## config.mk

```make
export PLATFORM = asap7
export DESIGN_NAME = waveform_burst_ctrl
export DESIGN_NICKNAME = d
export VERILOG_FILES = /design/src/rtl/waveform_burst_ctrl_pkg.sv /design/src/rtl/waveform_burst_ctrl_period_counter.sv /design/src/rtl/waveform_burst_ctrl.sv
export SDC_FILE = /design/constraint.sdc
export NUM_CORES = 1
export LEC_CHECK = 0
export BUFFER_PORTS_ARGS = -buffer_cell BUFx2_ASAP7_75t_R
export CAP_MARGIN = 20
export CORE_MARGIN = 1
export CORE_UTILIZATION = 61
export CORNER = TC
export DETAILED_ROUTE_END_ITERATION = 7
export PLACE_DENSITY_LB_ADDON = 0.25
export SLEW_MARGIN = 15
export SYNTH_ARGS = -nofsm -noshare
export SYNTH_HDL_FRONTEND = slang
export SYNTH_SLANG_ARGS = --single-unit
```

## constraint.sdc

```tcl
# times in ps, capacitances in fF
create_clock -name clk -period 598 [get_ports clk]
set_input_delay 29.9 -clock clk [delete_from_list [all_inputs] [get_ports clk]]
set_output_delay 29.9 -clock clk [all_outputs]
set_load 1 [all_outputs]
```

## src/rtl/waveform_burst_ctrl_pkg.sv

```systemverilog
// rtl/waveform_burst_ctrl_pkg.sv - shared FSM state encoding for the waveform burst controller
package waveform_burst_ctrl_pkg;

    typedef enum logic [1:0] {
        IDLE = 2'd0,
        LOAD = 2'd1,
        RUN  = 2'd2,
        DONE = 2'd3
    } state_t;

endpackage

```

## src/rtl/waveform_burst_ctrl_period_counter.sv

```systemverilog
// rtl/waveform_burst_ctrl_period_counter.sv - N-bit period counter with clear, load and count enable
module period_counter #(
    parameter int N = 8
) (
    input  logic         clk,
    input  logic         rst_n,
    input  logic         clr,
    input  logic         load,
    input  logic         en,
    input  logic [N-1:0] din,
    output logic [N-1:0] q,
    output logic         carry
);

    // Priority: clear over load over increment
    always_ff @(posedge clk or negedge rst_n) begin
        if (!rst_n) begin
            q <= '0;
        end else if (clr) begin
            q <= '0;
        end else if (load) begin
            q <= din;
        end else if (en) begin
            q <= q + 1'b1;
        end
    end

    assign carry = (&q) & en;

endmodule

```

## src/rtl/waveform_burst_ctrl.sv

```systemverilog
// rtl/waveform_burst_ctrl.sv - square-wave generator with burst/continuous sequencing FSM
module waveform_burst_ctrl
    import waveform_burst_ctrl_pkg::*;
#(
    parameter int N  = 8,
    parameter int BW = 8
) (
    input  logic          clk,
    input  logic          rst_n,
    input  logic          start,
    input  logic          stop,
    input  logic          cont,
    input  logic [N-1:0]  preset,
    input  logic [BW-1:0] burst,
    output logic          busy,
    output logic          tick,
    output logic          wave,
    output logic          done,
    output logic [N-1:0]  cnt
);

    state_t        state;
    state_t        next_state;
    logic [N-1:0]  preset_s;
    logic [BW-1:0] remaining;
    logic          cont_s;
    logic          wave_r;
    logic          carry;
    logic          start_ok;
    logic          last_tick;
    logic          cnt_clr;
    logic          cnt_load;
    logic          cnt_en;

    assign start_ok  = start & ~stop & (cont | (burst != '0));
    assign tick      = carry;
    assign last_tick = tick & ~cont_s & (remaining == BW'(1));

    always_ff @(posedge clk or negedge rst_n) begin
        if (!rst_n) begin
            state <= IDLE;
        end else begin
            state <= next_state;
        end
    end

    // stop wins over a coincident final tick, so no DONE pass in that case
    always_comb begin
        next_state = state;
        case (state)
            IDLE:    if (start_ok) next_state = LOAD;
            LOAD:    next_state = stop ? IDLE : RUN;
            RUN: begin
                if (stop) begin
                    next_state = IDLE;
                end else if (last_tick) begin
                    next_state = DONE;
                end
            end
            DONE:    next_state = IDLE;
            default: next_state = IDLE;
        endcase
    end

    assign cnt_clr  = (next_state == IDLE);
    assign cnt_load = (state == LOAD) | tick;
    assign cnt_en   = (state == RUN);

    period_counter #(
        .N(N)
    ) u_period_counter (
        .clk   (clk),
        .rst_n (rst_n),
        .clr   (cnt_clr),
        .load  (cnt_load),
        .en    (cnt_en),
        .din   (preset_s),
        .q     (cnt),
        .carry (carry)
    );

    // Shadow copies isolate the running sequence from input changes
    always_ff @(posedge clk or negedge rst_n) begin
        if (!rst_n) begin
            preset_s  <= '0;
            remaining <= '0;
            cont_s    <= 1'b0;
        end else if (state == IDLE && start_ok) begin
            preset_s  <= preset;
            remaining <= burst;
            cont_s    <= cont;
        end else if (tick && !cont_s) begin
            remaining <= remaining - 1'b1;
        end
    end

    always_ff @(posedge clk or negedge rst_n) begin
        if (!rst_n) begin
            wave_r <= 1'b0;
        end else if (next_state == IDLE || state == LOAD) begin
            wave_r <= 1'b0;
        end else if (tick) begin
            wave_r <= ~wave_r;
        end
    end

    assign wave = wave_r;
    assign busy = (state != IDLE);
    assign done = (state == DONE);

endmodule

```

## asap7_excerpts/config.mk

```make
# From asap7/config.mk (excerpt)
# The design's config.mk overrides what is set with ?=.
export DONT_USE_CELLS          = *x1p*_ASAP7* *xp*_ASAP7*
export DONT_USE_CELLS          += SDF* ICG*
export IO_PLACER_H             ?= M4
export IO_PLACER_V             ?= M5
export MIN_ROUTING_LAYER       ?= M2
export MIN_CLK_ROUTING_LAYER   ?= M4
export MAX_ROUTING_LAYER       ?= M7
```

## asap7_excerpts/tech.lef

```lef
# From asap7/lef/asap7_tech_1x_201209.lef (excerpt)
LAYER M1
  TYPE ROUTING ;
  DIRECTION VERTICAL ;
  PITCH 0.036 ;
  WIDTH 0.018 ;
END M1
LAYER M2
  TYPE ROUTING ;
  DIRECTION HORIZONTAL ;
  WIDTH 0.018 ;
  PITCH 0.045 0.036 ;
END M2
LAYER M3
  TYPE ROUTING ;
  DIRECTION VERTICAL ;
  PITCH 0.036 ;
  WIDTH 0.018 ;
END M3
LAYER M4
  TYPE ROUTING ;
  DIRECTION HORIZONTAL ;
  PITCH 0.048 ;
  WIDTH 0.024 ;
END M4
LAYER M5
  TYPE ROUTING ;
  DIRECTION VERTICAL ;
  PITCH 0.048 ;
  WIDTH 0.024 ;
END M5
LAYER M6
  TYPE ROUTING ;
  DIRECTION HORIZONTAL ;
  PITCH 0.064 ;
  WIDTH 0.032 ;
END M6
LAYER M7
  TYPE ROUTING ;
  DIRECTION VERTICAL ;
  PITCH 0.064 ;
  WIDTH 0.032 ;
  TYPE ROUTING ;
  DIRECTION VERTICAL ;
END M7
# From asap7/lef/asap7sc7p5t_28_R_1x_220121a.lef (excerpt)
SITE asap7sc7p5t
  CLASS CORE ;
  SIZE 0.054 BY 0.270 ;
END asap7sc7p5t
```

## asap7_excerpts/setRC.tcl

```tcl
# From asap7/setRC.tcl (excerpt)
# Resistance in kohm and capacitance in fF, per um of wire. Final timing uses extracted values instead.
set_layer_rc -layer M2 -resistance 4.62311E-02 -capacitance 1.84542E-01
set_layer_rc -layer M3 -resistance 3.63251E-02 -capacitance 1.53955E-01
set_layer_rc -layer M4 -resistance 2.03083E-02 -capacitance 1.89434E-01
set_layer_rc -layer M5 -resistance 1.93005E-02 -capacitance 1.71593E-01
set_layer_rc -layer M6 -resistance 1.18619E-02 -capacitance 1.76146E-01
set_layer_rc -layer M7 -resistance 1.25311E-02 -capacitance 1.47030E-01
set_wire_rc -signal -resistance 3.23151E-02 -capacitance 1.73323E-01
set_wire_rc -clock -resistance 5.13971E-02 -capacitance 1.44549E-01
```

## asap7_excerpts/cells.lib

```liberty
/* An excerpt, not the whole library; the values are those that the flow read. It holds, for a
   selection of cell families, the type with the most total area after synthesis of run 1. Some
   cells of the worst setup path after synthesis of run 1 are included. Some of that path's arcs
   have their delay table, with only the index points near the path's slews and loads. Where several
   tables fit an arc's edges, the slowest sets its delay; tables that set no delay on this path are
   left out. The other tables are samples, cut to their first index points. All files have the units
   and conditions of the first. Everything else is left out. */
/* asap7/lib/NLDM/asap7sc7p5t_AO_RVT_TT_nldm_211120.lib.gz */
library (asap7sc7p5t_AO_RVT_TT_nldm_211120) {
  delay_model : table_lookup;
  capacitive_load_unit (1,ff);
  leakage_power_unit : "1pW";
  time_unit : "1ps";
  voltage_unit : "1V";
  nom_temperature : 25;
  nom_voltage : 0.7;
  operating_conditions (PVT_0P7V_25C) {
    process : 1;
    temperature : 25;
    voltage : 0.7;
  }
  lu_table_template (delay_template_7x7_x1) {
    variable_1 : input_net_transition;
    variable_2 : total_output_net_capacitance;
  }
  cell (AO21x1_ASAP7_75t_R) {
    area : 0.08748;
    leakage_power () {
      value : 121.333;
    }
    pin (Y) {
      direction : output;
      function : "(A1 * A2) + (B)";
      max_capacitance : 46.08;
    }
    pin (A1) {
      direction : input;
      capacitance : 0.556025;
    }
    pin (A2) {
      direction : input;
      capacitance : 0.57002;
    }
    pin (B) {
      direction : input;
      capacitance : 0.570737;
    }
  }
  cell (AO21x2_ASAP7_75t_R) {
    area : 0.10206;
    pin (Y) {
      direction : output;
      function : "(A1 * A2) + (B)";
      max_capacitance : 92.16;
      timing () {
        related_pin : "A2";
        timing_sense : positive_unate;
        timing_type : combinational;
        cell_rise (delay_template_7x7_x1) {
          index_1 ("10, 20, 40");
          index_2 ("1.44, 2.88, 5.76");
          values ( \
            "21.8529, 25.5125, 31.8689", \
            "24.8748, 28.5894, 34.9262", \
            "30.2295, 33.9394, 40.3208" \
          );
        }
      }
    }
    pin (A1) {
      direction : input;
      capacitance : 0.556339;
    }
    pin (A2) {
      direction : input;
      capacitance : 0.5718;
    }
    pin (B) {
      direction : input;
      capacitance : 0.572446;
    }
  }
}
/* asap7/lib/NLDM/asap7sc7p5t_INVBUF_RVT_TT_nldm_220122.lib.gz */
library (asap7sc7p5t_INVBUF_RVT_TT_nldm_211120) {
  lu_table_template (delay_template_7x7_x1) {
    variable_1 : input_net_transition;
    variable_2 : total_output_net_capacitance;
  }
  cell (BUFx3_ASAP7_75t_R) {
    area : 0.08748;
    pin (Y) {
      direction : output;
      function : "A";
      max_capacitance : 92.16;
      timing () {
        related_pin : "A";
        timing_sense : positive_unate;
        timing_type : combinational;
        cell_rise (delay_template_7x7_x1) {
          index_1 ("10, 20, 40");
          index_2 ("5.76, 11.52");
          values ( \
            "23.7218, 31.6066", \
            "26.961, 34.7612", \
            "32.3295, 40.228" \
          );
        }
      }
    }
    pin (A) {
      direction : input;
      capacitance : 0.62959;
    }
  }
}
/* asap7/lib/NLDM/asap7sc7p5t_SEQ_RVT_TT_nldm_220123.lib */
library (asap7sc7p5t_SEQ_RVT_TT_nldm_220123) {
  lu_table_template (delay_template_7x7) {
    variable_1 : input_net_transition;
    variable_2 : total_output_net_capacitance;
  }
  power_lut_template (passive_power_template_7x1) {
    variable_1 : input_transition_time;
  }
  cell (DFFASRHQNx1_ASAP7_75t_R) {
    area : 0.37908;
    leakage_power () {
      value : 288.555;
    }
    pin (QN) {
      direction : output;
      function : "IQN";
      max_capacitance : 46.08;
      timing () {
        related_pin : "CLK";
        timing_sense : non_unate;
        timing_type : rising_edge;
        cell_fall (delay_template_7x7) {
          index_1 ("5, 10, 20");
          index_2 ("1.44, 2.88");
          values ( \
            "58.133, 67.2161", \
            "59.8579, 68.9454", \
            "63.2169, 72.3062" \
          );
        }
      }
    }
    pin (CLK) {
      direction : input;
      capacitance : 0.462899;
      internal_power () {
        when : "(!D * !RESETN * !SETN * !QN)";
        rise_power (passive_power_template_7x1) {
          index_1 ("5, 10, 20");
          values ( \
            "0.267014, 0.264108, 0.259228" \
          );
        }
      }
    }
    pin (D) {
      direction : input;
      capacitance : 0.561679;
    }
    pin (RESETN) {
      direction : input;
      capacitance : 0.73979;
    }
    pin (SETN) {
      direction : input;
      capacitance : 1.07945;
    }
    ff (IQN,IQNN) {
      clear : "!SETN";
      clocked_on : "CLK";
      next_state : "!D";
      preset : "!RESETN";
    }
  }
}
/* asap7/lib/NLDM/asap7sc7p5t_SIMPLE_RVT_TT_nldm_211120.lib.gz */
library (asap7sc7p5t_SIMPLE_RVT_TT_nldm_211120) {
  lu_table_template (delay_template_7x7_x1) {
    variable_1 : input_net_transition;
    variable_2 : total_output_net_capacitance;
  }
  cell (AND3x1_ASAP7_75t_R) {
    area : 0.08748;
    leakage_power () {
      value : 100.76;
    }
    pin (Y) {
      direction : output;
      function : "(A * B * C)";
      max_capacitance : 46.08;
    }
    pin (A) {
      direction : input;
      capacitance : 0.589755;
    }
    pin (B) {
      direction : input;
      capacitance : 0.553015;
    }
    pin (C) {
      direction : input;
      capacitance : 0.55229;
    }
  }
  cell (AND5x2_ASAP7_75t_R) {
    area : 0.2916;
    pin (Y) {
      direction : output;
      function : "(A * B * C * D * E)";
      max_capacitance : 368.64;
      timing () {
        related_pin : "D";
        timing_sense : positive_unate;
        timing_type : combinational;
        cell_rise (delay_template_7x7_x1) {
          index_1 ("20, 40");
          index_2 ("5.76, 11.52");
          values ( \
            "52.8136, 65.9323", \
            "56.3704, 69.4962" \
          );
        }
      }
    }
    pin (A) {
      direction : input;
      capacitance : 0.997415;
    }
    pin (B) {
      direction : input;
      capacitance : 0.948971;
    }
    pin (C) {
      direction : input;
      capacitance : 0.977818;
    }
    pin (D) {
      direction : input;
      capacitance : 0.947618;
    }
    pin (E) {
      direction : input;
      capacitance : 0.934934;
    }
  }
  cell (NOR3x1_ASAP7_75t_R) {
    area : 0.16038;
    pin (Y) {
      direction : output;
      function : "(!A * !B * !C)";
      max_capacitance : 46.08;
      timing () {
        related_pin : "C";
        timing_sense : negative_unate;
        timing_type : combinational;
        cell_rise (delay_template_7x7_x1) {
          index_1 ("10, 20, 40");
          index_2 ("0.72, 1.44");
          values ( \
            "13.4877, 16.3987", \
            "15.7965, 18.8082", \
            "18.843, 22.2497" \
          );
        }
      }
    }
    pin (A) {
      direction : input;
      capacitance : 1.31584;
    }
    pin (B) {
      direction : input;
      capacitance : 1.27821;
    }
    pin (C) {
      direction : input;
      capacitance : 1.2352;
    }
  }
  cell (OR5x1_ASAP7_75t_R) {
    area : 0.11664;
    pin (Y) {
      direction : output;
      function : "(A) + (B) + (C) + (D) + (E)";
      max_capacitance : 46.08;
      timing () {
        related_pin : "E";
        timing_sense : positive_unate;
        timing_type : combinational;
        cell_fall (delay_template_7x7_x1) {
          index_1 ("20, 40");
          index_2 ("2.88, 5.76");
          values ( \
            "60.2208, 72.0801", \
            "63.4548, 75.3126" \
          );
        }
      }
    }
    pin (A) {
      direction : input;
      capacitance : 0.516661;
    }
    pin (B) {
      direction : input;
      capacitance : 0.469667;
    }
    pin (C) {
      direction : input;
      capacitance : 0.468006;
    }
    pin (D) {
      direction : input;
      capacitance : 0.468636;
    }
    pin (E) {
      direction : input;
      capacitance : 0.505944;
    }
  }
  cell (XNOR2x1_ASAP7_75t_R) {
    area : 0.17496;
    pin (Y) {
      direction : output;
      function : "(A * B) + (!A * !B)";
      max_capacitance : 46.08;
      timing () {
        related_pin : "B";
        timing_sense : positive_unate;
        timing_type : combinational;
        when : "A";
        cell_rise (delay_template_7x7_x1) {
          index_1 ("10, 20");
          index_2 ("0.72, 1.44, 2.88");
          values ( \
            "20.511, 22.589, 26.14", \
            "22.8288, 24.8575, 28.4191" \
          );
        }
      }
    }
    pin (A) {
      direction : input;
      capacitance : 1.51956;
    }
    pin (B) {
      direction : input;
      capacitance : 1.51635;
    }
  }
}
```

== The excerpt's cells in the synthesized netlist of run 1 ==
Instances and area
  DFFASRHQNx1: count 28, area 10.614 µm²
  AO21x1: count 22, area 1.925 µm²
  AND3x1: count 18, area 1.575 µm²
  AND5x2: count 2, area 0.583 µm²
  XNOR2x1: count 2, area 0.350 µm²
  BUFx3: count 3, area 0.262 µm²
  OR5x1: count 2, area 0.233 µm²
  AO21x2: count 2, area 0.204 µm²
  NOR3x1: count 1, area 0.160 µm²
  types not in the excerpt (20): count 98, area 8.908 µm²
  all cells: count 178, area 24.815 µm²

== Slew, load and delay along the worst setup path after synthesis of run 1 ==
OpenSTA, ideal clock, no wires.
Launch
  kind: flip-flop to flip-flop
  clock arrival at the launching flip-flop: 0.0 ps
Arcs
  DFFASRHQNx1: timing arc CLK->QN, transitions rise->fall, input transition 0.0 ps, fanout 5, output load 2.74 fF, arc delay 64.6 ps
  OR5x1: timing arc E->Y, transitions fall->fall, input transition 37.2 ps, fanout 5, output load 3.46 fF, arc delay 65.4 ps
  NOR3x1: timing arc C->Y, transitions fall->rise, input transition 35.4 ps, fanout 2, output load 1.18 fF, arc delay 20.3 ps
  BUFx3: timing arc A->Y, transitions rise->rise, input transition 26.2 ps, fanout 10, output load 6.76 fF, arc delay 30.0 ps
  AND5x2: timing arc D->Y, transitions rise->rise, input transition 24.1 ps, fanout 1, output load 1.51 fF, arc delay 43.9 ps
  XNOR2x1: timing arc B->Y, transitions rise->rise, input transition 17.5 ps, fanout 1, output load 0.57 fF, arc delay 21.8 ps
  AO21x2: timing arc A2->Y, transitions rise->rise, input transition 20.0 ps, fanout 1, output load 0.56 fF, arc delay 22.6 ps
End of the path
  data arrival time: 268.6 ps
  data required time: 579.2 ps
  path slack: 310.6 ps

==> results by group, run 1 <==
Layout
  • Most common cell after layout, fill and taps aside: BUFx2
  • Diodes inserted: 0
  • Area Overhead vs Synth: 21.7%
  • Commonest cells after routing, fill and taps aside: BUFx2, DFFASRHQNx1, TIEHIx1
  • Seq. cell area: 10.6 µm²
  • Area taken by multi-input logic gates: 12.5 µm²
  • Nets: 266
  • Share of layout cells above drive strength 1: 32.0%
  • Fill cell count: 187
  • Final Core Density: 77.0%

STA
  • Final TNS setup: 0 ps
  • Rel. slew slack: 62.4%
  • Setup-failing EPs final: 0
  • RSZ-0062 raised after global routing: no
  • Fin crit share: 56.2%
  • Final Hold Fails: 0
  • Max Fclk: 2980 MHz
  • Post-layout minimum cycle time: 336 ps
  • Worst hold margin: 2.06 ps
  • Worst Skew: 4.97 ps
  • Slew Limit Fails: 0
  • Worst-Margin Slew: 120 ps

Critical path
  • Worst-path fanout max: 11
  • Slowest stage cell on the critical path: DFFASRHQNx1
  • Worst path bufs/invs: 1
  • Startpoint types: register
  • Critical path data arrival time: 306 ps
  • CP Capture Type: output pin
  • Setup CP Type: register to output pin
  • Required @ worst endpoint: 568 ps
  • Crit-path leading delay family: simple AND/OR/NAND/NOR gates
  • CP Cell Sequence: OR5x1 > NOR3x1 > AND2x4 > BUFx2
  • Worst stage delay on the critical path: 81 ps

Placement
  • Post-detail-place hpwl: 372 µm
  • PortBufs: 32
  • GP Congestion: 0.508

Clocking
  • Clk pin slew, worst setup/hold paths: 47 ps
  • Longest Clk Path Bufs: 2
  • Setup bufs post-CTS: 0
  • Clock insertion delay at the later pin of the skew report: 52 ps
  • Post-cts gate resize count: 0
  • Total CTS buffers: 3
  • Clock root cell: BUFx2
  • TritonCTS clock tree: done
  • Max H-tree Level: 1
  • CTS sink count: 28

Power and ir drop
  • Seq pwr share: 48.2%
  • P_leak: 0.0209 µW
  • Internal: 80.8 µW
  • Switching power: 42.4 µW
  • Clock power frac: 22.0%
  • Sw Share: 34.4%
  • Peak VDD IR: 1.53 mV
  • Logic pwr share: 29.8%
  • PD cells: 4080 nW/µm²

Detailed routing
  • Via-per-instance ratio: 6.68
  • Drt drc: 0
  • Post-route antenna net violation count: 0
  • WL final: 485 µm
  • Drt pass-1 iters: 4
  • Avg WL per Cell: 1.67 µm
  • 1st-iter DRT viols: 35
  • Routed vias: 1936

GRT
  • GR Overflow Total: 0
  • Vias in the first global route: 1755
  • GRT Total Usage: 8.95%
  • First-pass GRT wire length: 794 µm
  • Largest net degree at the start of global routing: 29

Synth
  • #FFs+latches synth: 28
  • YS warnings: 1
  • Leading area contributor after synthesis: DFFASRHQNx1
  • Synthesized area: 24.8 µm²
  • Post-synth cell types: 29
  • Gate Count Post-Synth: 178
  • Synth top area share: 42.8%
  • Post-synthesis sequential area ratio: 42.8%
  • Dominant cells by area after synthesis: DFFASRHQNx1, AO21x1, AND3x1, XNOR2x2, AND4x1
  • Syn_area_per_cell: 0.139 µm²

Floorplan
  • Die area: 70.2 µm²
  • Die W: 8.38 µm
  • Die height: 8.38 µm
  • Row count: 23
  • Starting Density: 63.2%
  • Core area: 39.2 µm²
  • Io pins: 33

Outcome
  • Status: complete, no violations

Flow run
  • Max Cap Violations: 0

Worst hold path
  • Hold/Removal Path Class: input port to register
## power groups by stage
| stage | sequential [µW] | combinational, µW | clock, µW |
|---|---|---|---|
| 2_1_floorplan | 59.0 | 29.8 | 0 |
| 3_3_place_gp | 60.8 | 34.5 | 0 |
| 3_5_place_dp | 61.0 | 35.0 | 0 |
| 4_1_cts | 59.4 | 35.9 | 27.4 |
| 5_1_grt | 60.0 | 38.2 | 29.1 |
| 6_report | 59.4 | 36.7 | 27.1 |
## final timing paths
kind                                                    from  slack, ps  cells after the start                                end
max                        u_period_counter.q[0]$_DFFE_PN0P_        262                      4                               tick
min                                                preset[2]          2                      3            preset_s[2]$_DFFE_PN0P_
max reg2reg                               state[1]$_DFF_PN0_        279                      4  u_period_counter.q[1]$_DFFE_PN0P_
min reg2reg                          preset_s[5]$_DFFE_PN0P_         69                      2            preset_s[5]$_DFFE_PN0P_
max in group asynchronous                              rst_n        565                      2            preset_s[4]$_DFFE_PN0P_
min in group asynchronous                              rst_n          5                      2           remaining[4]$_DFFE_PN0P_
## metrics by stage
step | setup WS (ps) | total power, µW | instance area (µm²) | cells
floorplan | 311 | 88.8 | 26.0 | 205
global placement | 297 | 95.2 | 28.9 | 274
detailed placement | 291 | 96.0 | 28.9 | 274
CTS | 263 | 123 | 29.8 | 285
global route | 253 | 127 | 30.2 | 290
finish | 262 | 123 | 30.2 | 290
## per-layer routing
layer / routed length, µm / global-route usage, %
M2: 169 / 20.9
M3: 237 / 17.5
M4: 65 / 3.06
M5: 13 / 2.65
M6: 0 / 0
M7: 0 / 0
## cells by family (layout without fill, tap and decap cells)
| logic type | count (synthesis) | count (layout) | synth area share [%] |
|---|---|---|---|
| buffers and inverters | 30 | 69 | 6.70 |
| AND/OR/NAND/NOR | 69 | 69 | 27.8 |
| XOR/XNOR | 9 | 9 | 5.93 |
| flip-flops | 28 | 28 | 42.8 |
| AO/OA/AOI/OAI | 41 | 41 | 16.6 |
| other | 1 | 28 | 0.176 |
## worst register-to-register path: cells and delay by family, from the launching register on
kind / cells / stage delay [ps]
compound gates: 2 / 60
simple gates: 2 / 145
flops: 1 / 98
## synthesized netlist by cell type
library cell	count
AO21x1	22
OA211x2	2
TIEHIx1	1
OA21x2	7
NOR3x1	1
OR3x1	8
BUFx4f	1
AND4x1	10
BUFx2	5
OR2x2	3
BUFx3	3
AND5x1	3
AO21x2	2
NAND2x1	4
AND2x2	6
AND3x1	18
OR5x1	2
AND5x2	2
OR4x1	2
XNOR2x1	2
AO22x1	2
AO32x1	1
AO221x1	3
INVx1	21
OAI21x1	2
DFFASRHQNx1	28
NOR2x1	9
AND2x4	1
XNOR2x2	7
## final cells by class
| cell class | instances | share of cell area, % |
|---|---|---|
| Multi-Input combinational cell | 119 | 41.4 |
| Sequential cell | 28 | 35.2 |
| Timing Repair Buffer | 44 | 10.6 |
| Tap cell | 46 | 4.44 |
| Tie cell | 28 | 4.06 |
| Inverter | 21 | 3.04 |
| Clock buffer | 4 | 1.30 |
## state kept, by name, summed over array words and instances (netlist names)
name                flops
preset_s                8
u_period_counter.q      8
wave                    1
cont_s                  1
state                   2
remaining               8
## repair_timing
action | CTS | global route
endpoints found under the setup margin | 0 | 0
hold buffers | 7 | 5
hold endpoints to repair | 34 | 5
(Power assumes the default switching activity.)
==> run 2, diff against run 1 <==
- CORE_UTILIZATION: 61 -> 51
- clock period: 598 -> 300 ps (I/O delays scaled with it)
==> run 2 against run 1 <==
  * Global-route usage down 0.83 points
  * Highest routed layer unchanged
  * Via count up 7.4%
  * Critical path type unchanged
  * Count of clock-buffer cells in the layout unchanged
  * Largest cell class unchanged
==> results by group, run 2 (synthesized netlist as in run 1, its figures left out) <==
GRT
  • First-pass GRT wire length: 831 µm
  • Vias in the first global route: 1836
  • Largest net degree at the start of global routing: 29
  • GRT Total Usage: 8.11%
  • GR Overflow Total: 0

Flow run
  • Max Cap Violations: 0

STA
  • Setup-failing EPs final: 0
  • Slew Limit Fails: 0
  • Max Fclk: 3410 MHz
  • Worst Skew: 5.12 ps
  • RSZ-0062 raised after global routing: no
  • Worst-Margin Slew: 126 ps
  • Rel. slew slack: 60.6%
  • Fin crit share: 97.8%
  • Final Hold Fails: 0
  • Final TNS setup: 0 ps
  • Post-layout minimum cycle time: 294 ps

Clocking
  • Clock root cell: BUFx2
  • Total CTS buffers: 3
  • Longest Clk Path Bufs: 2
  • CTS sink count: 28
  • Setup bufs post-CTS: 0
  • Max H-tree Level: 1
  • TritonCTS clock tree: done
  • Clock insertion delay at the later pin of the skew report: 52 ps
  • Clk pin slew, worst setup/hold paths: 47 ps

Layout
  • Nets: 291
  • Commonest cells after routing, fill and taps aside: BUFx2, DFFASRHQNx1, TIEHIx1
  • Post-route non-filler standard cell count: 319
  • Diodes inserted: 0
  • Most common cell after layout, fill and taps aside: BUFx2
  • Biggest regs: preset_s (8), remaining (8), u_period_counter.q (8)
  • Area Overhead vs Synth: 30.7%
  • Share of layout cells above drive strength 1: 38.7%

Detailed routing
  • M4 WL: 58 µm
  • Drt drc: 0
  • Routed M3 length: 239 µm
  • Via-per-instance ratio: 6.52
  • Wire length on M2: 193 µm
  • Drt pass-1 iters: 3
  • 1st-iter DRT viols: 50
  • Post-route antenna net violation count: 0
  • Routed vias: 2079
  • Avg WL per Cell: 1.60 µm
  • WL final: 511 µm

Critical path
  • Worst stage delay on the critical path: 73 ps
  • Worst-path fanout max: 11
  • Slowest stage cell on the critical path: DFFASRHQNx1
  • Critical path data arrival time: 279 ps
  • Required @ worst endpoint: 285 ps
  • Startpoint types: register
  • End of the worst register-to-register path: remaining[4]$_DFFE_PN0P_
  • FF-to-FF path depth: 5
  • Worst path bufs/invs: 1
  • Reg-to-reg startpoint: u_period_counter.q[4]$_DFFE_PN0P_
  • Setup CP Type: register to output pin
  • Crit-path leading delay family: simple AND/OR/NAND/NOR gates
  • R2R Setup Slk: 13 ps
  • CP Cell Sequence: OR5x1 > NOR3x2 > AND2x4 > BUFx2
  • CP Capture Type: output pin

Worst hold path
  • Hold/Removal Path Class: input port to asynchronous set/reset pin

Placement
  • Post-detail-place hpwl: 385 µm
  • GP Congestion: 0.498
  • # placed instances: 290
  • PortBufs: 32

Floorplan
  • Die height: 8.98 µm
  • Die W: 8.98 µm
  • Die area: 80.6 µm²
  • Core area: 46.7 µm²
  • Row count: 25
  • Starting Density: 53.2%
  • Io pins: 33

Power and ir drop
  • PD cells: 7820 nW/µm²
  • Peak VDD IR: 2.28 mV
  • P_leak: 0.0238 µW

Outcome
  • Status: complete, no violations
-- run 2: cell count changes in the layout (fill, tap and decap cells not counted), sizes merged --
cell and delta:
BUF +25
-- run 2: metrics by stage --
stage          total power [µW]  utilization [%]  setup slack (ps)  area (µm²)  hold slack [ps]
6_report                    254             69.5              6.47        32.4            0.652
2_1_floorplan               177                -              12.6        26.0            -6.16
3_3_place_gp                195             64.5              11.2        30.1             38.8
3_5_place_dp                196             64.5              8.26        30.1             39.3
5_1_grt                     262             69.5             0.343        32.4             1.24
4_1_cts                     253             69.4              6.73        32.4             1.19
-- run 2: report_power, final --
group | internal (µW) | switching, µW | total, µW
Sequential | 101 | 16.7 | 117
Combinational | 44.7 | 37.4 | 82.1
Clock | 21.6 | 32.6 | 54.2
-- run 2: worst reg2reg max path, stage delays in order (launching register included) --
cell and delay (ps):
DFFASRHQNx1 73, OR5x1 70, NOR3x2 36, AND5x2 50
XNOR2x1 22, AO21x2 23
-- run 2: how the worst max path moves through the flow --
stage,from,end,slack (ps),cells after the start
global route,u_period_counter.q[4]$_DFFE_PN0P_,tick,0.3,4
global placement,u_period_counter.q[4]$_DFFE_PN0P_,remaining[4]$_DFFE_PN0P_,11,5
detailed placement,u_period_counter.q[4]$_DFFE_PN0P_,remaining[4]$_DFFE_PN0P_,8,5
finish,u_period_counter.q[4]$_DFFE_PN0P_,tick,6,4
CTS,u_period_counter.q[4]$_DFFE_PN0P_,tick,7,4
floorplan,u_period_counter.q[0]$_DFFE_PN0P_,remaining[4]$_DFFE_PN0P_,13,6
-- run 2: layout make-up --
cell class / instances / area [µm²]
fill: 243 / 14.2
multi-input combinational: 119 / 12.6
sequential: 28 / 10.6
timing repair buffer: 69 / 5.21
tap: 50 / 1.46
tie: 28 / 1.22
inverter: 21 / 0.919
clock buffer: 4 / 0.394
-- run 2: timing repair --
item / in CTS / in global routing
resized for setup: 1 / 0
setup endpoints to repair: 3 / 0
hold endpoints to repair: 44 / 1
hold buffers: 24 / 1
-- run 2: routing by layer --
layer | track usage (%) | share of wire (%) | vias to the layer above
M7 | 0 | 0 | -
M6 | 0 | 0 | 0
M5 | 2.58 | 3.7 | 0
M4 | 2.05 | 11 | 19
M3 | 15.1 | 47 | 161
M2 | 20.0 | 38 | 1121
M1 | - | - | 778
==> run 3, diff against run 2 <==
- MAX_ROUTING_LAYER: not set -> M5
- REMOVE_ABC_BUFFERS: not set -> 1
==> run 3 against run 2 <==
  * The run now ends with negative hold slack unresolved
  * Combinational power barely moved
  * Non-clock buffer count rose by 2
  * Via count fell by 2.7%
  * Final cell count rose by 0.94%
  * Power fell by 3.1%
  * Die area did not move
  * Sequential share of layout area fell by 0.22 points
  * Clock power fell by 14%
  * Setup slack improved by 3.3 ps
  * Design area rose by 0.67%
  * Count of clock-buffer cells in the layout fell by 1
  * Global-route usage rose by 2.7 points
  * Largest power group unchanged
==> results by group, run 3 (synthesized netlist as in run 1, its figures left out) <==
Outcome
  • Status: finished, violations left
  • Failing checks: negative hold slack

Layout
  • Biggest regs: preset_s (8), remaining (8), u_period_counter.q (8)
  • Seq. cell area: 10.6 µm²
  • Area Overhead vs Synth: 31.6%
  • Diodes inserted: 0
  • Most common cell after layout, fill and taps aside: BUFx2
  • Share of layout cells above drive strength 1: 39.3%
  • Fin area: 32.7 µm²
  • Area taken by multi-input logic gates: 12.8 µm²
  • Nets: 294
  • Fill cell count: 264
  • Commonest cells after routing, fill and taps aside: BUFx2, DFFASRHQNx1, TIEHIx1

Placement
  • Post-detail-place hpwl: 369 µm
  • Area after DPL: 30.0 µm²
  • Post-Place Worst Slack: 2.41 ps
  • GP Congestion: 0.541
  • PortBufs: 32

Detailed routing
  • WL final: 512 µm
  • Post-route antenna net violation count: 0
  • Routed vias: 2022
  • Via-per-instance ratio: 6.28
  • Routed M3 length: 237 µm
  • M4 WL: 61 µm
  • Avg WL per Cell: 1.59 µm
  • Drt drc: 0
  • 1st-iter DRT viols: 36
  • Wire length on M2: 194 µm
  • Drt pass-1 iters: 4

Floorplan
  • Core area: 46.7 µm²
  • Die area: 80.6 µm²
  • Die height: 8.98 µm
  • Io pins: 33
  • Row count: 25
  • Starting Density: 53.2%
  • Die W: 8.98 µm

Clocking
  • Max H-tree Level: 1
  • TritonCTS clock tree: done
  • Total CTS buffers: 3
  • CTS sink count: 28
  • Clock root cell: BUFx2
  • Clock insertion delay at the later pin of the skew report: 55 ps
  • Clk pin slew, worst setup/hold paths: 52 ps
  • Longest Clk Path Bufs: 2

Critical path
  • Startpoint types: register
  • Critical path endpoint: tick
  • FF-to-FF path depth: 5
  • CP Capture Type: output pin
  • Worst-path fanout max: 6
  • Reg-to-reg startpoint: u_period_counter.q[1]$_DFFE_PN0P_
  • Critical path data arrival time: 275 ps
  • Setup CP Type: register to output pin
  • End of the worst register-to-register path: u_period_counter.q[4]$_DFFE_PN0P_
  • Required @ worst endpoint: 285 ps
  • R2R Setup Slk: 15 ps
  • Crit. Startpoint: u_period_counter.q[1]$_DFFE_PN0P_

STA
  • Final setup margin: 9.80 ps
  • Fin crit share: 96.7%
  • Worst-Margin Slew: 122 ps
  • Post-layout minimum cycle time: 290 ps
  • Final TNS setup: 0 ps
  • Rel. slew slack: 61.8%
  • Setup-failing EPs final: 0
  • Slew Limit Fails: 0
  • Worst Skew: 7.99 ps
  • RSZ-0062 raised after global routing: no
  • Worst hold margin: -0.403 ps
  • Max Fclk: 3450 MHz
  • Final Hold Fails: 1

Worst hold path
  • Hold path depth: 4
  • Hold/Removal Path Class: input port to register

GRT
  • GRT Total Usage: 10.8%
  • Vias in the first global route: 1886
  • Largest net degree at the start of global routing: 29
  • First-pass GRT wire length: 844 µm
  • GR Overflow Total: 0

Power and ir drop
  • PD cells: 7530 nW/µm²
  • Peak VDD IR: 2.24 mV
  • P_leak: 0.0239 µW

Flow run
  • Max Cap Violations: 0
[run 3: cell types whose count changed in the layout (fill, tap and decap cells not counted), sizes merged]
cell | previous run | this run
BUF | 73 | 74
NOR3 | 1 | 2
INV | 21 | 22
[run 3: per-layer routing]
metal / up-vias / share of wire (%) / global-route usage [%]
M7: - / 0 / -
M6: 0 / 0 / -
M5: 0 / 3.5 / 2.47
M4: 20 / 12 / 2.36
M3: 142 / 46 / 15.4
M2: 1075 / 38 / 20.3
M1: 785 / - / -
[run 3: power breakdown]
group          switching (µW)  internal [µW]  leakage, µW
registers                16.7            101      0.00447
clock network            34.4           11.9     0.000281
logic                    37.1           45.0       0.0191
total                    88.3            158       0.0239
[run 3: layout make-up]
type	instances	area share, %
clock buffers	3	0.670
inverters	21	2.81
tie cells	28	3.75
well taps	50	4.46
clock inverters	1	0.223
multi-input cells	120	39.2
repair buffers	71	16.4
flip-flops and latches	28	32.5
[run 3: timing repair]
action,4_1_cts,5_1_grt
endpoints found under the hold margin,45,0
hold buffers,27,0
setup buffers,0,1
pin swaps,0,2
cloned,0,1
setup endpoints to repair,5,3
gates resized for setup,1,1
[run 3: worst min path at each step]
stage,endpoint,start,slack (ps)
2_1_floorplan,cont_s$_DFFE_PN0P_,rst_n,-6
3_3_place_gp,remaining[4]$_DFFE_PN0P_,rst_n,39
3_5_place_dp,remaining[4]$_DFFE_PN0P_,rst_n,40
4_1_cts,preset_s[2]$_DFFE_PN0P_,preset[2],1
5_1_grt,preset_s[2]$_DFFE_PN0P_,preset[2],0.7
6_report,preset_s[2]$_DFFE_PN0P_,preset[2],-0.4
[run 3: through the flow]
step	util [%]	power, µW	instances
floorplan	-	174	196
global placement	64.3	195	289
detailed placement	64.3	195	289
CTS	69.4	245	320
global route	70.0	253	322
finish	70.0	246	322
[run 3: critical path, cell delays in order (launching register included)]
cell,delay (ps)
DFFASRHQNx1,79
OR5x2,70
NOR3x2,27
AND2x4,27
BUFx2,18
